--- src/rtl/cmd_mem_loader_if.sv ---
// Stream-in / command-memory-write bundle for the command memory loader.
// The host side drives the stream and control; the loader drives ready, writes and status.
interface cmd_mem_loader_if #(
    parameter int N_CORES        = 8,
    parameter int MEM_WIDTH      = 32,
    parameter int MEM_TO_CMD     = 4,
    parameter int CMD_ADDR_WIDTH = 16
);
    localparam int CMD_WIDTH = MEM_WIDTH * MEM_TO_CMD;

    logic [MEM_WIDTH-1:0]      s_data;
    logic                      s_valid;
    logic                      s_ready;
    logic                      mem_hold;
    logic                      abort;
    logic [N_CORES-1:0]        wr_enable;
    logic [CMD_ADDR_WIDTH-1:0] wr_addr;
    logic [CMD_WIDTH-1:0]      wr_data;
    logic                      busy;
    logic                      done;
    logic                      err;

    modport master (
        output s_data, s_valid, mem_hold, abort,
        input  s_ready, wr_enable, wr_addr, wr_data, busy, done, err
    );

    modport slave (
        input  s_data, s_valid, mem_hold, abort,
        output s_ready, wr_enable, wr_addr, wr_data, busy, done, err
    );
endinterface

--- src/rtl/cmd_mem_loader.sv ---
// Stream-driven loader: parses {core_id,start_addr} and count headers, packs
// MEM_TO_CMD words per command and writes them to the selected core's memory.
module cmd_mem_loader #(
    parameter int N_CORES        = 8,
    parameter int MEM_WIDTH      = 32,
    parameter int MEM_TO_CMD     = 4,
    parameter int CMD_WIDTH      = MEM_WIDTH * MEM_TO_CMD,
    parameter int CMD_ADDR_WIDTH = 16
) (
    input  logic              clk,
    input  logic              reset,
    cmd_mem_loader_if.slave   bus
);
    localparam int CORE_WIDTH = MEM_WIDTH - CMD_ADDR_WIDTH;
    localparam int WC_WIDTH   = (MEM_TO_CMD > 1) ? $clog2(MEM_TO_CMD) : 1;
    localparam logic [WC_WIDTH-1:0]  LAST_WORD  = WC_WIDTH'(MEM_TO_CMD - 1);
    localparam logic [MEM_WIDTH:0]   ADDR_SPACE = (MEM_WIDTH + 1)'(1) << CMD_ADDR_WIDTH;

    typedef enum logic [1:0] {IDLE, HDR1, LOAD, DRAIN} state_t;

    state_t                    state_reg, state_next;
    logic [CORE_WIDTH-1:0]     core_id_reg, core_id_next;
    logic [CMD_ADDR_WIDTH-1:0] addr_reg, addr_next;
    logic [MEM_WIDTH-1:0]      remaining_reg, remaining_next;
    logic [WC_WIDTH-1:0]       word_cnt_reg, word_cnt_next;
    logic [N_CORES-1:0]        wr_enable_reg, wr_enable_next;
    logic [CMD_ADDR_WIDTH-1:0] wr_addr_reg, wr_addr_next;
    logic [CMD_WIDTH-1:0]      wr_data_reg, wr_data_next;
    logic                      done_reg, done_next;
    logic                      err_reg, err_next;

    // Only the leading words are stored; the final word goes straight into wr_data.
    logic [MEM_WIDTH-1:0]      pack_reg [MEM_TO_CMD-1];
    logic [CMD_WIDTH-1:0]      cmd_full;
    logic                      accept;
    logic                      store_word;
    logic [MEM_WIDTH:0]        end_addr;
    logic                      header_bad;

    assign bus.s_ready = reset & ~bus.mem_hold;
    assign accept      = bus.s_valid & bus.s_ready;
    assign store_word  = accept & ~bus.abort & (state_reg == LOAD);

    // One-bit-wider sum so start_addr + count cannot overflow the check.
    assign end_addr   = (MEM_WIDTH + 1)'(addr_reg) + (MEM_WIDTH + 1)'(bus.s_data);
    assign header_bad = (MEM_WIDTH'(core_id_reg) >= MEM_WIDTH'(N_CORES)) || (end_addr > ADDR_SPACE);

    generate
        for (genvar gi = 0; gi < MEM_TO_CMD - 1; gi++) begin : g_pack
            always_ff @(posedge clk or negedge reset) begin
                if (!reset) begin
                    pack_reg[gi] <= '0;
                end else if (store_word && word_cnt_reg == WC_WIDTH'(gi)) begin
                    pack_reg[gi] <= bus.s_data;
                end
            end
            assign cmd_full[gi*MEM_WIDTH +: MEM_WIDTH] = pack_reg[gi];
        end
    endgenerate
    assign cmd_full[CMD_WIDTH-1 -: MEM_WIDTH] = bus.s_data;

    always_comb begin
        state_next     = state_reg;
        core_id_next   = core_id_reg;
        addr_next      = addr_reg;
        remaining_next = remaining_reg;
        word_cnt_next  = word_cnt_reg;
        wr_enable_next = '0;
        wr_addr_next   = wr_addr_reg;
        wr_data_next   = wr_data_reg;
        done_next      = 1'b0;
        err_next       = 1'b0;

        if (bus.abort) begin
            state_next    = IDLE;
            word_cnt_next = '0;
            done_next     = (state_reg != IDLE);
            err_next      = (state_reg != IDLE);
        end else if (accept) begin
            case (state_reg)
                IDLE: begin
                    addr_next    = bus.s_data[CMD_ADDR_WIDTH-1:0];
                    core_id_next = bus.s_data[MEM_WIDTH-1 -: CORE_WIDTH];
                    state_next   = HDR1;
                end
                HDR1: begin
                    remaining_next = bus.s_data;
                    word_cnt_next  = '0;
                    if (bus.s_data == '0) begin
                        state_next = IDLE;
                        done_next  = 1'b1;
                        err_next   = header_bad;
                    end else begin
                        state_next = header_bad ? DRAIN : LOAD;
                    end
                end
                LOAD: begin
                    if (word_cnt_reg == LAST_WORD) begin
                        word_cnt_next  = '0;
                        wr_enable_next = N_CORES'(1) << core_id_reg;
                        wr_addr_next   = addr_reg;
                        wr_data_next   = cmd_full;
                        // The final command leaves the address in place so it never wraps.
                        if (remaining_reg == MEM_WIDTH'(1)) begin
                            state_next = IDLE;
                            done_next  = 1'b1;
                        end else begin
                            addr_next      = addr_reg + 1'b1;
                            remaining_next = remaining_reg - 1'b1;
                        end
                    end else begin
                        word_cnt_next = word_cnt_reg + 1'b1;
                    end
                end
                DRAIN: begin
                    if (word_cnt_reg == LAST_WORD) begin
                        word_cnt_next = '0;
                        if (remaining_reg == MEM_WIDTH'(1)) begin
                            state_next = IDLE;
                            done_next  = 1'b1;
                            err_next   = 1'b1;
                        end else begin
                            remaining_next = remaining_reg - 1'b1;
                        end
                    end else begin
                        word_cnt_next = word_cnt_reg + 1'b1;
                    end
                end
                default: state_next = IDLE;
            endcase
        end
    end

    always_ff @(posedge clk or negedge reset) begin
        if (!reset) begin
            state_reg     <= IDLE;
            core_id_reg   <= '0;
            addr_reg      <= '0;
            remaining_reg <= '0;
            word_cnt_reg  <= '0;
            wr_enable_reg <= '0;
            wr_addr_reg   <= '0;
            wr_data_reg   <= '0;
            done_reg      <= 1'b0;
            err_reg       <= 1'b0;
        end else begin
            state_reg     <= state_next;
            core_id_reg   <= core_id_next;
            addr_reg      <= addr_next;
            remaining_reg <= remaining_next;
            word_cnt_reg  <= word_cnt_next;
            wr_enable_reg <= wr_enable_next;
            wr_addr_reg   <= wr_addr_next;
            wr_data_reg   <= wr_data_next;
            done_reg      <= done_next;
            err_reg       <= err_next;
        end
    end

    assign bus.wr_enable = wr_enable_reg;
    assign bus.wr_addr   = wr_addr_reg;
    assign bus.wr_data   = wr_data_reg;
    assign bus.done      = done_reg;
    assign bus.err       = err_reg;
    assign bus.busy      = (state_reg != IDLE);
endmodule
--- src/flat_wrapper.sv ---
// flat-port wrapper written by rule: the top's interface ports become plain ports
module cmd_mem_loader_flat 
#(
    parameter int N_CORES        = 8,
    parameter int MEM_WIDTH      = 32,
    parameter int MEM_TO_CMD     = 4,
    parameter int CMD_WIDTH      = MEM_WIDTH * MEM_TO_CMD,
    parameter int CMD_ADDR_WIDTH = 16
)
  (clk, reset, bus_s_data, bus_s_valid, bus_mem_hold, bus_abort, bus_s_ready, bus_wr_enable, bus_wr_addr, bus_wr_data, bus_busy, bus_done, bus_err);
  cmd_mem_loader_if #(.N_CORES(N_CORES), .MEM_WIDTH(MEM_WIDTH), .MEM_TO_CMD(MEM_TO_CMD), .CMD_ADDR_WIDTH(CMD_ADDR_WIDTH)) bus_i ();
  input  logic clk;
  input  logic reset;
  input wire logic [$bits(bus_i.s_data)-1:0] bus_s_data;
  input wire logic [$bits(bus_i.s_valid)-1:0] bus_s_valid;
  input wire logic [$bits(bus_i.mem_hold)-1:0] bus_mem_hold;
  input wire logic [$bits(bus_i.abort)-1:0] bus_abort;
  output wire logic [$bits(bus_i.s_ready)-1:0] bus_s_ready;
  output wire logic [$bits(bus_i.wr_enable)-1:0] bus_wr_enable;
  output wire logic [$bits(bus_i.wr_addr)-1:0] bus_wr_addr;
  output wire logic [$bits(bus_i.wr_data)-1:0] bus_wr_data;
  output wire logic [$bits(bus_i.busy)-1:0] bus_busy;
  output wire logic [$bits(bus_i.done)-1:0] bus_done;
  output wire logic [$bits(bus_i.err)-1:0] bus_err;
  assign bus_i.s_data = bus_s_data;
  assign bus_i.s_valid = bus_s_valid;
  assign bus_i.mem_hold = bus_mem_hold;
  assign bus_i.abort = bus_abort;
  assign bus_s_ready = bus_i.s_ready;
  assign bus_wr_enable = bus_i.wr_enable;
  assign bus_wr_addr = bus_i.wr_addr;
  assign bus_wr_data = bus_i.wr_data;
  assign bus_busy = bus_i.busy;
  assign bus_done = bus_i.done;
  assign bus_err = bus_i.err;
  cmd_mem_loader #(.N_CORES(N_CORES), .MEM_WIDTH(MEM_WIDTH), .MEM_TO_CMD(MEM_TO_CMD), .CMD_WIDTH(CMD_WIDTH), .CMD_ADDR_WIDTH(CMD_ADDR_WIDTH)) u_core (.clk(clk), .reset(reset), .bus(bus_i));
endmodule
--- config.mk ---
export PLATFORM = ihp-sg13g2
export DESIGN_NAME = cmd_mem_loader_flat
export DESIGN_NICKNAME = d
export VERILOG_FILES = /design/src/rtl/cmd_mem_loader_if.sv /design/src/rtl/cmd_mem_loader.sv /design/src/flat_wrapper.sv
export SDC_FILE = /design/constraint.sdc
export NUM_CORES = 1
export LEC_CHECK = 0
export ABC_AREA = 1
export BUFFER_PORTS_ARGS = -buffer_cell sg13g2_buf_1
export CAP_MARGIN = 20
export CORE_ASPECT_RATIO = 0.6
export CORE_MARGIN = 35
export CORE_UTILIZATION = 55
export DETAILED_ROUTE_END_ITERATION = 16
export GPL_ROUTABILITY_DRIVEN = 0
export PLACE_DENSITY_LB_ADDON = 0.25
export SLEW_MARGIN = 15
export SYNTH_ARGS = -nofsm -noshare
export SYNTH_HDL_FRONTEND = slang
export SYNTH_SLANG_ARGS = --single-unit
export TNS_END_PERCENT = 5
--- constraint.sdc ---
create_clock -name clk -period 5.77 [get_ports clk]
set_input_delay 0.577 -clock clk [delete_from_list [all_inputs] [get_ports clk]]
set_output_delay 0.577 -clock clk [all_outputs]
set_load 0.02 [all_outputs]
==> metrics.txt, run 1 <==
max-fanout violation count 0; Die ar. 0.0827 mm²; skew final 0.00859 ns; Post-Route Setup TNS 0 ns; status complete, no violations; crit path cell chain buf_1 -> nor2b_1 -> nand2_1 -> nor2_1 -> nand2_1 -> nor2_1 -> buf_1 -> buf_1 -> buf_1 -> buf_1 -> buf_1 -> mux2_1; delay of the slowest critical-path stage 0.49 ns; post-DP HPWL 43,800 µm; Clk pin slew, worst setup/hold paths 0.02 ns; mean post-synth cell area 17.9 µm²; drc violations 0; TritonCTS clock tree built; Final Hold Slack 0.288 ns; GRT Overall Usage 8.62%; cell mode on critical path buf_1; die height 237 µm; Worst EP required 5.91 ns; min setup slack post-route 2.84 ns; synth unique cells 29; CP Class primary input to register; dpl cells 1,687; H-Tree Depth 3; post-route cell area 0.0297 mm²; GRT overflow 0; Core Util, Final 65.6%; vias 10,900; Well Taps 0; commonest non-fill, non-tap cell in the layout buf_1; Area after DPL 0.0275 mm²; synthesized instance count 1,431; Avg Vias per Cell 6.29; TritonCTS Buffers 49; IO Port Bufs 192; router iterations before antenna repair 4; CP top delay family buffers and inverters; Peak Freq 342 MHz; worst slew pin tran 0.615 ns; n_diodes 0; Crit Path Max Fanout 8; Metal4 WL 704 µm; # fillers 2,134; initial antenna violation count 0; Longest Clk Path Bufs 3; CP Launch Type primary input; nets@finish 1,775; minimum clock period 2.93 ns; drt wl/cell 31.9 µm; drt total wl 55,500 µm; CP bufs+invs 6; postcts setup bufs 0; starting density of the core 56.6%; Worst VDD drop 4.57 mV; Largest register FFs 128; CTS root buf buf_16; CP max-delay cell nor2_1; vias in the first global route 11,500; Synth Warn # 1; Final Instance Count excl. Fillers 1,737; IO Count 193; commonest non-fill, non-tap cells in the layout 325 x buf_1, 318 x dfrbpq_1, 240 x nand2_1; power per cell area 222 mW/mm²; area grow syn2layout 15.9%; Final period util 50.7%; insertion delay to the later sink of the worst-skew pair 0.27 ns; wire length of the first global-routing pass 83,300 µm; crit end category register; share of cells above drive strength 1 4.43%; Leak 1160 nW; WL Metal3 28,500 µm; Slew HR 75.5%; maxcap violations 0; RSZ-0062 raised after global routing no; number of cell rows 43; post-route ant nets 0; largest net degree at the start of global routing 9; Pins Over Slew Limit 0; total chip power 6.60 mW; synthesized area 0.0256 mm²; Metal2 Wirelength 26,200 µm; # resized after CTS 0; Top Metal Used Metal5; crit path DAT 3.07 ns; Die X 349 µm; Iter 0 DRT Violations 512; hold buffers post-CTS 0; final hold vios 0; Hold Path Class register to register; worst slack, placed 2.52 ns; register area share after synthesis 60.8%; flops & latches, synth 318; Syn Nets 1,468; Setup-failing EPs final 0; Sink Count 318; Core ar. 0.0453 mm²
where the power goes:
group,switching (mW),internal [mW]
clock,0.637,1.24
sequential,0.202,3.65
combinational,0.566,0.313
total,1.40,5.20
cell usage after synthesis (all sizes together):
master,count,share of area (%)
nor4,16,0.68
a22oi,17,0.72
nor2b,8,0.31
and2,6,0.21
nand2,256,7.5
mux2,100,7.1
nand3b,2,0.099
nand3,44,1.6
buf,69,2.0
o21ai,188,6.7
dfrbpq,318,61
nor2,135,3.9
nor3,19,0.67
xnor2,13,0.74
a21oi,89,3.2
xor2,3,0.17
nand4,7,0.30
a221oi,3,0.17
inv,122,2.6
nand2b,10,0.40
a21o,6,0.30
layer usage:
metal   vias up  GRT usage (%)
Metal5        -              0
Metal3      170           16.1
Metal2     5119           18.6
Metal4        5              0
Metal1     5631              -
worst reg2reg max path, stage by stage (launching register included):
cell	delay (ns)
dfrbpq_1	0.30
inv_1	0.21
nor2_1	0.26
nand2_1	0.12
nor2_1	0.49
buf_1	0.23
buf_1	0.18
buf_1	0.18
buf_1	0.20
buf_1	0.25
mux2_1	0.22
logic make-up after synthesis:
| group | share of synthesized area [%] |
|---|---|
| AO/OA/AOI/OAI | 11.0 |
| buffers and inverters | 4.64 |
| XOR/XNOR | 0.906 |
| flip-flops | 60.8 |
| AND/OR/NAND/NOR | 15.6 |
| multiplexers | 7.08 |
final cells by class:
class | instances | area, µm² | share of cell area [%]
clock buffer | 49 | 2220 | 7.48
inverter | 122 | 668 | 2.25
timing repair buffer | 325 | 2360 | 7.94
multi-input combinational | 922 | 8860 | 29.8
clock inverter | 1 | 7.26 | 0.0244
sequential | 318 | 15600 | 52.5
worst paths after layout:
path                                          start                     end  slack, ns  depth (start not counted)
worst max-delay path                          reset  u_core.bus.wr_data[77]       2.84                         12
worst min-delay path            u_core.cmd_full[81]     u_core.cmd_full[81]       0.29                          2
worst max register to register  u_core.state_reg[1]  u_core.bus.wr_data[77]       3.01                         10
worst min register to register  u_core.cmd_full[81]     u_core.cmd_full[81]       0.29                          2
max in group asynchronous                     reset     u_core.cmd_full[66]       3.17                          9
min in group asynchronous                     reset     u_core.cmd_full[61]       0.62                          1
Power figures use the tool's default switching activity.
==> run 2, diff against run 1 <==
Settings changed: CORE_UTILIZATION 55 to 52.
Clock period 5.77 ns to 2.5 ns, I/O delays scaled along.
==> run 2 against run 1 <==
Against the previous run: cell area is 0.81% higher; sequential power is 130% higher; clock skew is 0.00083 ns lower; power is 130% higher; worst setup slack worse by 2.5 ns; highest routed layer unchanged; cell count is 1.8% higher.
==> metrics.txt, run 2 (synthesis gave the netlist of run 1 again) <==
power per cell area 510 mW/mm² (+130%); RSZ-0062 raised after global routing no; status complete, no violations; Die ar. 0.0863 mm² (+4.3%); Iter 0 DRT Violations 505 (-1.4%); Crit Path Max Fanout 5 (-3); minimum clock period 2.19 ns; largest net degree at the start of global routing 9 (unchanged); wire length of the first global-routing pass 85,800 µm (+3.0%); commonest non-fill, non-tap cell in the layout buf_1; reg2reg setup slack 0.31 ns (-2.70 ns); Pins Over Slew Limit 0 (unchanged); initial antenna violation count 0 (unchanged); hold buffers post-CTS 0 (unchanged); drt wl/cell 32.6 µm (+2.0%); nets@finish 1,806 (+1.7%); worst slew pin tran 0.354 ns (-0.261 ns); post-route ant nets 0 (unchanged); Core ar. 0.0477 mm² (+5.3%); Avg Vias per Cell 6.25 (-0.67%); Top Usage Layer GRT Metal2; crit path DAT 2.32 ns (-0.75 ns); Hold Path Class primary input to register; GRT overflow 0 (unchanged); dpl cells 1,718 (+1.8%); Worst EP required 2.63 ns (-3.28 ns); CTS root buf buf_16; max-fanout violation count 0 (unchanged); area grow syn2layout 16.8%; drt total wl 57,600 µm (+3.8%); IO Port Bufs 192 (unchanged); final hold vios 0 (unchanged); H-Tree Depth 3 (unchanged); Peak Freq 457 MHz; die height 242 µm (+2.0%); Metal4 Track Usage GR 0.0732% (+0.073 points); CP Class register to register; number of cell rows 44 (+2.3%); global routing usage on Metal2 18.3% (-0.31 points); # resized after CTS 0 (unchanged); Longest Clk Path Bufs 3 (unchanged); skew final 0.00776 ns (-0.000829 ns); Clk pin slew, worst setup/hold paths 0.02 ns (about the same); TritonCTS clock tree built; Setup-failing EPs final 0 (unchanged); crit end category register; CP Launch Type register; postcts setup bufs 0 (unchanged); share of cells above drive strength 1 4.69% (+0.26 points); drc violations 0 (unchanged); starting density of the core 53.8% (-2.9 points); insertion delay to the later sink of the worst-skew pair 0.27 ns (about the same); Sink Count 318 (unchanged); Slew HR 85.9% (+10 points); TritonCTS Buffers 49 (unchanged); GRT Overall Usage 8.57% (-0.055 points); maxcap violations 0 (unchanged); commonest non-fill, non-tap cells in the layout 350 x buf_1, 318 x dfrbpq_1, 240 x nand2_1; post-DP HPWL 45,700 µm (+4.3%); # fillers 2,329 (+9.1%); router iterations before antenna repair 5 (+1); Largest register FFs 128 (unchanged); Well Taps 0 (unchanged); Final Hold Slack 0.265 ns (-0.0230 ns); Final period util 87.6%; Worst VDD drop 5.53 mV (+21%); Final Instance Count excl. Fillers 1,768 (+1.8%); Die X 357 µm (+2.3%); Post-Route Setup TNS 0 ns (unchanged); Leak 1290 nW (+11%); IO Count 193 (unchanged); vias 11,000 (+1.1%); vias in the first global route 11,600 (+1.3%); GR Metal3 Demand/Resource 16.1% (-0.043 points); n_diodes 0 (unchanged)
[run 2: changes by cell type in the layout (fill, tap and decap cells not counted)]
cell / previous run / this run
buf_2: 0 / 5
buf_1: 325 / 350
buf_4: 0 / 1
[run 2: final timing paths]
check	from	to	depth (start not counted)
setup / recovery	u_core.remaining_reg[1]	u_core.remaining_reg[31]	21
hold / removal	bus_s_valid	u_core.core_id_reg[12]	3
setup reg to reg	u_core.remaining_reg[1]	u_core.remaining_reg[31]	21
hold reg to reg	u_core.core_id_reg[3]	u_core.core_id_reg[3]	2
max in group asynchronous	reset	u_core.cmd_full[49]	7
min in group asynchronous	reset	u_core.bus.wr_data[88]	2
[run 2: area by class of cell]
class	count	area, µm²	area share (%)
Multi-Input combinational cell	922	8860	29.6
Clock inverter	1	7.26	0.0242
Inverter	122	668	2.23
Clock buffer	49	2220	7.42
Sequential cell	318	15600	52.0
Timing Repair Buffer	356	2600	8.68
[run 2: critical path, cell delays in order, from the launching register on]
cell      delay (ns)
dfrbpq_1        0.21
nor2_1          0.09
nand2_2         0.08
nor2_2          0.09
nand2_1         0.08
nor2_1          0.08
inv_1           0.07
nor2_2          0.07
nand2_1         0.09
nor2_2          0.12
nand2_1         0.12
nor2b_2         0.08
nand2b_1        0.13
nor3_1          0.11
inv_1           0.06
nor2_1          0.10
inv_2           0.06
nor2_1          0.09
nand2b_1        0.10
nor3_1          0.12
o21ai_1         0.08
o21ai_1         0.05
[run 2: metal layers]
| layer | part of all wire [%] | wire [µm] |
|---|---|---|
| Metal2 | 47 | 26800 |
| Metal3 | 51 | 29600 |
| Metal4 | 2.0 | 1130 |
| Metal5 | 0.063 | 36 |
[run 2: power breakdown]
| group | internal (mW) | switching, mW |
|---|---|---|
| Combinational | 0.730 | 1.33 |
| Clock | 2.85 | 1.48 |
| Sequential | 8.42 | 0.471 |
[run 2: metrics by stage]
| stage | worst slack, ns | utilization [%] | power, mW | instance area, µm² |
|---|---|---|---|---|
| global placement | 0.236 | 58.1 | 10.9 | 27700 |
| finish | 0.311 | 62.8 | 15.3 | 29900 |
| floorplan | 0.493 | - | 10.2 | 25600 |
| CTS | 0.328 | 62.8 | 15.3 | 29900 |
| global route | 0.0340 | 62.8 | 15.8 | 29900 |
| detailed placement | 0.140 | 58.1 | 11.0 | 27700 |
